**src/rtl/irq_request_ctrl_pkg.sv**
```systemverilog
// Shared constants, FSM state encoding and helpers for the interrupt request front-end.
package irq_request_ctrl_pkg;

  localparam int N_IRQ = 8;
  localparam int IDX_W = 3;

  typedef enum logic [1:0] {
    ST_IDLE    = 2'd0,
    ST_ASSERT  = 2'd1,
    ST_SERVICE = 2'd2
  } state_t;

  function automatic logic [N_IRQ-1:0] idx_to_onehot(input logic [IDX_W-1:0] idx);
    return {{(N_IRQ-1){1'b0}}, 1'b1} << idx;
  endfunction

endpackage

```
**src/rtl/irq_request_ctrl_if.sv**
```systemverilog
// Bundle of request, mask, encoder and CPU handshake signals around the interrupt front-end.
interface irq_request_ctrl_if;
  import irq_request_ctrl_pkg::*;

  logic [N_IRQ-1:0] irq_in;
  logic             mask_we;
  logic [N_IRQ-1:0] mask_wdata;
  logic [N_IRQ-1:0] mask;
  logic [N_IRQ-1:0] req_vec;
  logic [IDX_W-1:0] enc_y;
  logic             enc_valid;
  logic             int_out;
  logic [IDX_W-1:0] int_vec;
  logic             int_ack;
  logic             eoi;
  logic [N_IRQ-1:0] in_service;
  logic             busy;

  // The controller side
  modport slave (
    input  irq_in, mask_we, mask_wdata, enc_y, enc_valid, int_ack, eoi,
    output mask, req_vec, int_out, int_vec, in_service, busy
  );

  // Sources, encoder and CPU side
  modport master (
    output irq_in, mask_we, mask_wdata, enc_y, enc_valid, int_ack, eoi,
    input  mask, req_vec, int_out, int_vec, in_service, busy
  );

endinterface

```
**src/rtl/irq_request_ctrl_edge_detect.sv**
```systemverilog
// Rising-edge detector for the request lines; rise is high for one cycle after a 0->1 transition.
module irq_edge_detect
  import irq_request_ctrl_pkg::*;
(
  input  logic             clk,
  input  logic             rst,
  input  logic [N_IRQ-1:0] irq_in,
  output logic [N_IRQ-1:0] rise
);

  logic [N_IRQ-1:0] irq_prev;

  // Reset loads the live line levels so lines already high at reset release raise nothing
  always_ff @(posedge clk) begin
    if (rst) begin
      irq_prev <= irq_in;
    end else begin
      irq_prev <= irq_in;
    end
  end

  assign rise = irq_in & ~irq_prev;

endmodule

```
**src/rtl/irq_request_ctrl.sv**
```systemverilog
// Interrupt request front-end: edge capture, masking, and the request/ack/EOI handshake with the CPU.
module irq_request_ctrl
  import irq_request_ctrl_pkg::*;
(
  input logic              clk,
  input logic              rst,
  irq_request_ctrl_if.slave bus
);

  state_t           state;
  logic [N_IRQ-1:0] pending;
  logic [N_IRQ-1:0] pending_next;
  logic [N_IRQ-1:0] mask_q;
  logic [N_IRQ-1:0] in_service_q;
  logic [N_IRQ-1:0] rise;
  logic             int_out_q;
  logic [IDX_W-1:0] int_vec_q;
  logic             ack_take;
  logic             eoi_take;

  irq_edge_detect u_edge_detect (
    .clk    (clk),
    .rst    (rst),
    .irq_in (bus.irq_in),
    .rise   (rise)
  );

  assign ack_take = (state == ST_ASSERT)  && bus.int_ack;
  assign eoi_take = (state == ST_SERVICE) && bus.eoi;

  // A new edge on the acknowledged line in the same cycle keeps its pending bit set
  always_comb begin
    pending_next = pending;
    if (ack_take) begin
      pending_next[int_vec_q] = 1'b0;
    end
    pending_next = pending_next | rise;
  end

  always_ff @(posedge clk) begin
    if (rst) begin
      state        <= ST_IDLE;
      pending      <= '0;
      mask_q       <= '0;
      in_service_q <= '0;
      int_out_q    <= 1'b0;
      int_vec_q    <= '0;
    end else begin
      pending <= pending_next;
      if (bus.mask_we) begin
        mask_q <= bus.mask_wdata;
      end
      case (state)
        ST_IDLE: begin
          if (bus.enc_valid) begin
            int_vec_q <= bus.enc_y;
            int_out_q <= 1'b1;
            state     <= ST_ASSERT;
          end
        end
        // Vector stays frozen here even if its line gets masked or outranked
        ST_ASSERT: begin
          if (ack_take) begin
            in_service_q <= idx_to_onehot(int_vec_q);
            int_out_q    <= 1'b0;
            state        <= ST_SERVICE;
          end
        end
        ST_SERVICE: begin
          if (eoi_take) begin
            in_service_q <= '0;
            state        <= ST_IDLE;
          end
        end
        default: begin
          state <= ST_IDLE;
        end
      endcase
    end
  end

  assign bus.mask       = mask_q;
  assign bus.req_vec    = pending & ~mask_q;
  assign bus.int_out    = int_out_q;
  assign bus.int_vec    = int_vec_q;
  assign bus.in_service = in_service_q;
  assign bus.busy       = (state != ST_IDLE);

endmodule

```
**src/flat_wrapper.sv**
```systemverilog
// flat-port wrapper written by rule: the top's interface ports become plain ports
module irq_request_ctrl_flat import irq_request_ctrl_pkg::*;
  (clk, rst, bus_irq_in, bus_mask_we, bus_mask_wdata, bus_enc_y, bus_enc_valid, bus_int_ack, bus_eoi, bus_mask, bus_req_vec, bus_int_out, bus_int_vec, bus_in_service, bus_busy);
  irq_request_ctrl_if bus_i ();
  input logic clk;
  input logic rst;
  input wire logic [$bits(bus_i.irq_in)-1:0] bus_irq_in;
  input wire logic [$bits(bus_i.mask_we)-1:0] bus_mask_we;
  input wire logic [$bits(bus_i.mask_wdata)-1:0] bus_mask_wdata;
  input wire logic [$bits(bus_i.enc_y)-1:0] bus_enc_y;
  input wire logic [$bits(bus_i.enc_valid)-1:0] bus_enc_valid;
  input wire logic [$bits(bus_i.int_ack)-1:0] bus_int_ack;
  input wire logic [$bits(bus_i.eoi)-1:0] bus_eoi;
  output wire logic [$bits(bus_i.mask)-1:0] bus_mask;
  output wire logic [$bits(bus_i.req_vec)-1:0] bus_req_vec;
  output wire logic [$bits(bus_i.int_out)-1:0] bus_int_out;
  output wire logic [$bits(bus_i.int_vec)-1:0] bus_int_vec;
  output wire logic [$bits(bus_i.in_service)-1:0] bus_in_service;
  output wire logic [$bits(bus_i.busy)-1:0] bus_busy;
  assign bus_i.irq_in = bus_irq_in;
  assign bus_i.mask_we = bus_mask_we;
  assign bus_i.mask_wdata = bus_mask_wdata;
  assign bus_i.enc_y = bus_enc_y;
  assign bus_i.enc_valid = bus_enc_valid;
  assign bus_i.int_ack = bus_int_ack;
  assign bus_i.eoi = bus_eoi;
  assign bus_mask = bus_i.mask;
  assign bus_req_vec = bus_i.req_vec;
  assign bus_int_out = bus_i.int_out;
  assign bus_int_vec = bus_i.int_vec;
  assign bus_in_service = bus_i.in_service;
  assign bus_busy = bus_i.busy;
  irq_request_ctrl u_core (.clk(clk), .rst(rst), .bus(bus_i));
endmodule
```
**config.mk**
```make
export PLATFORM = asap7
export DESIGN_NAME = irq_request_ctrl_flat
export DESIGN_NICKNAME = d
export VERILOG_FILES = /design/src/rtl/irq_request_ctrl_pkg.sv /design/src/rtl/irq_request_ctrl_if.sv /design/src/rtl/irq_request_ctrl_edge_detect.sv /design/src/rtl/irq_request_ctrl.sv /design/src/flat_wrapper.sv
export SDC_FILE = /design/constraint.sdc
export NUM_CORES = 1
export LEC_CHECK = 0
export BUFFER_PORTS_ARGS = -buffer_cell BUFx2_ASAP7_75t_R
export CORE_MARGIN = 1.2
export CORE_UTILIZATION = 35
export CORNER = BC
export CTS_CLUSTER_SIZE = 16
export DETAILED_ROUTE_END_ITERATION = 7
export PLACE_DENSITY = 0.66
export SYNTH_ARGS = -nofsm -noshare
export SYNTH_HDL_FRONTEND = slang
export SYNTH_SLANG_ARGS = --single-unit
```
**constraint.sdc**
```tcl
# times in ps, capacitances in fF
create_clock -name clk -period 180 [get_ports clk]
set_clock_uncertainty 15 [all_clocks]
set_input_delay 27 -clock clk [delete_from_list [all_inputs] [get_ports clk]]
set_output_delay 27 -clock clk [all_outputs]
set_load 1 [all_outputs]
```
==> impl_metrics.json, run 1 <==
{
  "outcome": "finished clean",
  "layout.nets": 268,
  "grt_pass1_vias": 1565,
  "start_kind": "flop",
  "grt_max_degree": 20,
  "p_clk_frac": 0.253,
  "dieArea_sq_um": 104,
  "synth.area.top_cells": "DFFHQNx1 52%, NOR2x1 7.4%, INVx1 6.4%, OA211x2 6.1%, OAI22x1 5.5%",
  "max_freq_mhz": 5770,
  "rows": 28,
  "viasPerCell": 5.37,
  "yosysUniqueCellTypes": 19,
  "slowest_delay_ps": 54,
  "ir_drop_uv": 3810,
  "p_seq_frac": 0.561,
  "drive_gt1_frac": 0.473,
  "fin_util": 0.503,
  "synth-seq-area-share": 0.523,
  "cts.clk_slew.worst_paths_ps": 24,
  "overflow": 0,
  "slew_headroom": 0.843,
  "p_per_area_mw_per_mm2": 21200,
  "ys_seq_elements": 38,
  "insertedDiodeCount": 0,
  "slew_viol_final": 0,
  "hold_violations": 0,
  "rsz0062_at_grt": "no",
  "num_vias": 1606,
  "timing.final.setup_violations": 0,
  "path_max_fanout": 6,
  "wl_microns": 419,
  "syn-cell-area_sq_um": 21.2,
  "place_congestion": 0.512,
  "grt_pass1_wl_microns": 657,
  "worst-path-buf-inv": 2,
  "dp_hpwl_microns": 320,
  "insertion_delay_ps": 38,
  "holdWs_ps": 3.73,
  "cts_tree": "built",
  "drv_cap": 0,
  "cts_root_buf": "BUFx2",
  "dr.pass1.iters": 3,
  "cpMaxStageDelayCell": "DFFHQNx2",
  "layout_min_cycle_time_ps": 173,
  "die_h_microns": 10.2,
  "drtIter0Drc": 13,
  "tns_ps": 0,
  "die_w_microns": 10.2,
  "pin_count": 54,
  "cts_made_buffers": 5,
  "comb_power_share": 0.185,
  "cpLargestDelayFamily": "flip-flops",
  "htreeDepth": 2,
  "cp_cell_sequence": "INVx1, BUFx2",
  "p_sw_frac": 0.272,
  "fillers": 335,
  "tightest_slew_ps": 50.3,
  "cp.required_ps": 138,
  "regArea_sq_um": 11.1,
  "syn_to_final_growth_pct": 38.6,
  "leakage_nw": 16.2,
  "synth_top_area_frac": 0.523,
  "fin_crit_sh": 0.963,
  "hold_class": "primary input to flop",
  "initial_core_util": 0.363,
  "netSwitchingPower_w": 0.000169,
  "p_int_w": 0.000452,
  "multi_input_area_sq_um": 8.08,
  "clock_tree.buffer_depth": 2,
  "post_drt_wl_per_cell_microns": 1.40,
  "yosysWarnings": 1,
  "postRouteAntennaNets": 0,
  "cts.sinks": 38,
  "port_buffers": 53,
  "avgSynthCellArea_sq_um": 0.136,
  "syn_nets": 181,
  "yosys.area.top_type": "DFFHQNx1",
  "syn-instance-count": 156,
  "drcViolationCount": 0,
  "grt.total_usage": 0.0513,
  "crit_arrival_ps": 131,
  "crit_path_end_kind": "output pin",
  "core_sq_um": 58.4,
  "critical_path_class": "flop to output pin"
}
[metal layers]
metal / vias to the layer above / track usage / routed length (microns) / part of all wire
M5: 0 / 0.0304 / 31 / 0.074
M2: 802 / 0.102 / 162 / 0.39
M1: 687 / - / - / -
M6: 0 / 0 / 0 / 0
M4: 34 / 0.0325 / 45 / 0.11
M7: - / 0 / 0 / 0
M3: 83 / 0.0895 / 178 / 0.42
[cell type report]
class	count	area share
timing repair buffer	88	0.224
inverter	32	0.0482
multi-input combinational	78	0.275
tap	56	0.0556
clock buffer	6	0.0164
clock inverter	1	0.00248
sequential	38	0.379
[metrics by stage]
step                area, sq um  power (W)  worst slack, ps  instances
floorplan                  21.2   0.000424             20.5        156
CTS                        29.3   0.000626             2.68        299
finish                     29.3   0.000621             6.75        299
detailed placement         26.7   0.000463             16.6        264
global route               29.3   0.000641            0.130        299
global placement           26.7   0.000463             19.0        264
[tightest hold or removal path, stage by stage]
cell and delay [ps]:
BUFx2 12, INVx1 5, AND3x1 10, OA21x2 16
[registers in the layout, indices dropped and copies added, names as in the netlist]
register                       flops
u_core.u_edge_detect.irq_prev      8
u_core.bus.int_out                 1
u_core.pending                     8
u_core.bus.int_vec                 3
u_core.bus.in_service              8
u_core.state                       2
u_core.bus.mask                    8
[cells in the final DEF, fill, tap and decap left out, types with 2 or more instances in the layout]
cell      synthesis  final
OR2x2             3      3
BUFx2             7     87
AND3x1            3      3
DFFHQNx2          0      2
AO21x1            2      2
OA211x2          11     11
AO32x1            8      8
NOR2x1           18     18
DFFHQNx1         38     36
NAND2x1          12     12
OR4x1             8      8
OAI22x1           8      8
INVx1            31     31
BUFx3             1      5
[Yosys cell counts]
cell type	number
OA211x2	11
AND3x1	3
OR4x1	8
INVx1	31
INVx2	1
OR2x2	3
NAND2x1	12
BUFx3	1
NOR2x1	18
NAND2x2	1
AND2x2	1
AO21x1	2
DFFHQNx1	38
AO22x1	1
AO32x1	8
BUFx2	7
OAI22x1	8
OR3x1	1
OA21x2	1
[path summary, 6_finish.rpt]
check	start	end	slack, ps	depth (start not counted)
setup / recovery	u_core.bus.int_vec[2]	bus_int_vec[2]	7	2
hold / removal	bus_eoi	u_core.state[1]	4	4
setup reg to reg	u_core.state[1]	u_core.bus.in_service[7]	8	5
hold reg to reg	u_core.bus.in_service[5]	u_core.bus.in_service[5]	21	1
[cells by family after synthesis]
group | count (synthesis) | share of synthesized area
AO/OA/AOI/OAI | 31 | 0.179
buffers and inverters | 40 | 0.0950
flip-flops | 38 | 0.523
AND/OR/NAND/NOR | 47 | 0.202
[repair_timing]
item | in CTS | in global routing
gates resized for setup | 0 | 2
endpoints found under the setup margin | 0 | 2
hold buffers | 28 | 1
endpoints found under the hold margin | 20 | 2
setup buffers | 0 | 0
[power groups by stage]
stage | combinational, W | clock [W] | sequential [W]
2_1_floorplan | 0.0000647 | 0 | 0.000359
6_report | 0.000115 | 0.000157 | 0.000349
3_5_place_dp | 0.000103 | 0 | 0.000360
5_1_grt | 0.000121 | 0.000170 | 0.000350
3_3_place_gp | 0.000103 | 0 | 0.000360
4_1_cts | 0.000117 | 0.000161 | 0.000348
Power figures use the tool's default switching activity.
==> inputs of run 2 (changes only) <==
Settings changed: CAP_MARGIN set to 40, CORE_UTILIZATION 35 to 41, PLACE_DENSITY 0.66 to 0.73.
Clock period 180 ps to 190 ps, I/O delays scaled along.
==> run 2 against run 1 <==
  * Combinational power is 6% lower
  * Non-clock buffer count is 3 lower
  * Clock-buffer cell count stayed put
  * Global-route usage is 0.94 points higher
  * Largest power group unchanged
  * Sequential cell count stayed put
  * Via count is 2.1% higher
  * First-iteration DRC count grew to 3.8 times the previous value
==> impl_metrics.json, run 2 (same netlist as run 1, synthesis figures left out) <==
{
  "hold_class": "primary input to flop",
  "wl_microns": 442,
  "cts_tree": "built",
  "initial_core_util": 0.423,
  "hold_violations": 0,
  "slew_headroom": 0.705,
  "grt.total_usage": 0.0607,
  "fillers": 295,
  "viasPerCell": 5.60,
  "grt_pass1_wl_microns": 682,
  "slew_viol_final": 0,
  "path_max_fanout": 8,
  "drcViolationCount": 0,
  "timing.final.ws_setup_ps": 9.86,
  "rsz0062_at_grt": "no",
  "grt_max_degree": 23,
  "postRouteAntennaNets": 0,
  "grt_pass1_vias": 1556,
  "insertion_delay_ps": 39,
  "detailedPlace.worstSlack_ps": 18.1,
  "start_kind": "flop",
  "dieArea_sq_um": 91.9,
  "drtIter0Drc": 49,
  "p_per_area_mw_per_mm2": 20600,
  "tns_ps": 0,
  "drv_cap": 0,
  "cts.sinks": 38,
  "dr.pass1.iters": 2,
  "ir_drop_uv": 5000,
  "dp_hpwl_microns": 339,
  "num_vias": 1640,
  "cts_root_buf": "BUFx2",
  "drive_gt1_frac": 0.461,
  "pin_count": 54,
  "crit_arrival_ps": 192,
  "insertedDiodeCount": 0,
  "place_congestion": 0.492,
  "cts.clk_slew.worst_paths_ps": 27,
  "tightest_slew_ps": 94.3,
  "syn_to_final_growth_pct": 36.8,
  "layout_commonest_cell": "BUFx2",
  "max_freq_mhz": 5550,
  "htreeDepth": 2,
  "fin_crit_sh": 0.948,
  "rows": 26,
  "overflow": 0,
  "crit_path_end_kind": "flop",
  "clock_tree.buffer_depth": 2,
  "layout_common_cells": "86 x BUFx2, 38 x DFFHQNx1, 31 x INVx1",
  "die_h_microns": 9.59,
  "cp.required_ps": 201,
  "final_area_sq_um": 29.0,
  "cts_setup_buffers": 0,
  "die_w_microns": 9.59,
  "leakage_nw": 15.9,
  "core_sq_um": 50.0,
  "outcome": "finished clean",
  "timing.final.setup_violations": 0,
  "layout_min_cycle_time_ps": 180,
  "post_drt_wl_per_cell_microns": 1.51,
  "post_cts_resized": 0,
  "cts_made_buffers": 5,
  "port_buffers": 53,
  "critical_path_class": "flop to flop",
  "layout.nets": 265,
  "postPlaceCellArea_sq_um": 26.3
}
## run 2: cell count changes in the layout (fill, tap and decap cells not counted), sizes merged
cell,delta
BUF,-3
INV,+1
## run 2: critical path, cell delays in order, from the launching register on
cell and delay [ps]:
DFFHQNx1 56, NAND2x2 17, NOR2x1 11, OR3x1 49, OAI22x1 17
## run 2: area by class of cell
type | instances | area, sq um | area share
repair buffers | 85 | 6.25 | 0.216
clock inverters | 2 | 0.146 | 0.00503
inverters | 32 | 1.41 | 0.0488
clock buffers | 6 | 0.481 | 0.0166
flip-flops and latches | 38 | 11.1 | 0.382
multi-input cells | 78 | 8.08 | 0.279
well taps | 52 | 1.52 | 0.0523
## run 2: final timing paths
path	from	to	slack, ps	cells past startpoint
worst max-delay path	u_core.state[1]	u_core.bus.in_service[0]	10	4
worst min-delay path	bus_eoi	u_core.state[1]	3	4
worst max register to register	u_core.state[1]	u_core.bus.in_service[0]	10	4
worst min register to register	u_core.u_edge_detect.irq_prev[4]	u_core.pending[4]	22	1
## run 2: power breakdown
part	leakage (nW)	total, W	switching [W]	internal (W)
sequential	6.05	0.000329	0.0000121	0.000317
combinational	9.46	0.000108	0.0000506	0.0000577
clock	0.402	0.000158	0.000104	0.0000541
total	15.9	0.000596	0.000167	0.000429
## run 2: what timing repair did
item | CTS | global route
hold endpoints to repair | 20 | 0
endpoints found under the setup margin | 0 | 0
hold buffers | 28 | 0
## run 2: routing by layer
layer / GRT usage / wire, microns / up-vias
M1: - / - / 682
M2: 0.122 / 162 / 827
M3: 0.113 / 200 / 92
M4: 0.0263 / 38 / 39
M5: 0.0373 / 40 / 0
M6: 0 / 0 / 0
M7: 0 / 0 / -
## run 2: stage by stage
step	hold WS (ps)	cells	util	total power (W)
floorplan	4.30	156	-	0.000402
global placement	16.3	257	0.526	0.000437
detailed placement	16.3	257	0.526	0.000437
CTS	1.63	293	0.579	0.000601
global route	0.0994	293	0.579	0.000612
finish	3.10	293	0.579	0.000596
==> inputs of run 3 (changes only) <==
Settings changed: PLACE_DENSITY 0.73 to unset, PLACE_DENSITY_LB_ADDON set to 0.3.
==> run 3 against run 2 <==
  * Worst hold slack improved by 0.85 ps
  * Sequential cell count unchanged
  * Die area did not move
  * Sequential power barely moved
==> impl_metrics.json, run 3 (same netlist as run 1, synthesis figures left out) <==
{
  "fin_util": 0.578,
  "netSwitchingPower_w": 0.000161,
  "viasPerCell": 5.59,
  "insertion_delay_ps": 38,
  "cp.required_ps": 202,
  "fillers": 293,
  "dp_hpwl_microns": 330,
  "crit_path_end_kind": "flop",
  "regArea_sq_um": 11.1,
  "timing.final.setup_violations": 0,
  "insertedDiodeCount": 0,
  "cts_tree": "built",
  "wl_microns": 432,
  "layout_min_cycle_time_ps": 180,
  "die_w_microns": 9.59,
  "multi_input_area_sq_um": 8.08,
  "grt_pass1_wl_microns": 692,
  "wl_m4_microns": 38,
  "tns_ps": 0,
  "dr.pass1.iters": 2,
  "max_freq_mhz": 5560,
  "layout_commonest_cell": "BUFx2",
  "port_buffers": 53,
  "place_congestion": 0.494,
  "post_drt_wl_per_cell_microns": 1.48,
  "tightest_slew_ps": 93.8,
  "hold_violations": 0,
  "cts_made_buffers": 5,
  "outcome": "finished clean",
  "cpMaxStageDelayCell": "DFFHQNx1",
  "wl_m3_microns": 199,
  "initial_core_util": 0.423,
  "num_vias": 1632,
  "cp_cell_sequence": "NAND2x2, NOR2x1, OR3x1, OAI22x1",
  "final_area_sq_um": 28.9,
  "p_sw_frac": 0.275,
  "p_total_w": 0.000588,
  "p_seq_frac": 0.561,
  "htreeDepth": 2,
  "die_h_microns": 9.59,
  "grt.total_usage": 0.0607,
  "holdWs_ps": 3.95,
  "post_cts_resized": 0,
  "grt_pass1_vias": 1588,
  "slew_headroom": 0.707,
  "rows": 26,
  "drv_cap": 0,
  "comb_power_share": 0.183,
  "cts.sinks": 38,
  "dieArea_sq_um": 91.9,
  "fin_crit_sh": 0.946,
  "grt_max_degree": 23,
  "ir_drop_uv": 3690,
  "layout_common_cells": "86 x BUFx2, 38 x DFFHQNx1, 31 x INVx1",
  "wl_m2_microns": 162,
  "clock_tree.buffer_depth": 2,
  "cts.clk_slew.worst_paths_ps": 25,
  "start_kind": "flop",
  "p_int_w": 0.000426,
  "drive_gt1_frac": 0.458,
  "slew_viol_final": 0,
  "critical_path_class": "flop to flop",
  "syn_to_final_growth_pct": 36.5,
  "slowest_delay_ps": 55,
  "overflow": 0,
  "layout.nets": 265,
  "core_sq_um": 50.0,
  "path_max_fanout": 8,
  "drtIter0Drc": 21,
  "rsz0062_at_grt": "no",
  "hold_class": "primary input to flop",
  "cts_root_buf": "BUFx2",
  "crit_arrival_ps": 192,
  "pin_count": 54,
  "p_clk_frac": 0.256,
  "postRouteAntennaNets": 0,
  "p_per_area_mw_per_mm2": 20300,
  "drcViolationCount": 0,
  "leakage_nw": 15.9,
  "postPlaceCellArea_sq_um": 26.3
}
[run 3: cell types whose count changed in the layout (fill, tap and decap cells not counted)]
cell | previous run | this run
INVx3 | 2 | 1
[run 3: power by group through the flow]
stage               Clock [W]  Sequential [W]  Combinational (W)
floorplan                   0        0.000340          0.0000613
global placement            0        0.000341          0.0000957
detailed placement          0        0.000341          0.0000961
CTS                  0.000152        0.000330           0.000109
global route         0.000162        0.000331           0.000114
finish               0.000150        0.000329           0.000108
[run 3: per-stage QoR]
stage               instances  setup WS [ps]
finish                    292           10.2
global route              292           4.65
CTS                       292           10.9
detailed placement        257           18.1
global placement          257           18.8
floorplan                 156           30.5
[run 3: per-layer routing]
metal,global-route usage,up-vias,share of wire
M1,-,681,-
M2,0.123,828,0.38
M3,0.114,83,0.46
M4,0.0295,40,0.088
M5,0.0326,0,0.072
M6,0,0,0
M7,0,-,0
[run 3: area by class of cell]
class                           count  area share
Clock buffer                        6      0.0166
Timing Repair Buffer               85       0.216
Tap cell                           52      0.0525
Multi-Input combinational cell     78       0.280
Clock inverter                      1     0.00252
Sequential cell                    38       0.383
Inverter                           32      0.0489
[run 3: final timing paths]
check	start	to	slack, ps	depth (start not counted)
setup / recovery	u_core.state[1]	u_core.bus.in_service[6]	10	4
hold / removal	bus_eoi	u_core.state[1]	4	4
setup reg to reg	u_core.state[1]	u_core.bus.in_service[6]	10	4
hold reg to reg	u_core.bus.in_service[7]	u_core.bus.in_service[7]	21	1
[run 3: critical path: cells and delay by family, from the launching register on]
| family | cells | cell delay [ps] |
|---|---|---|
| AO/OA/AOI/OAI | 1 | 19 |
| flip-flops | 1 | 55 |
| AND/OR/NAND/NOR | 3 | 77 |
[run 3: timing repair]
item	4_1_cts	5_1_grt
hold buffers	28	0
setup buffers	0	0
endpoints found under the hold margin	20	0
endpoints found under the setup margin	0	0
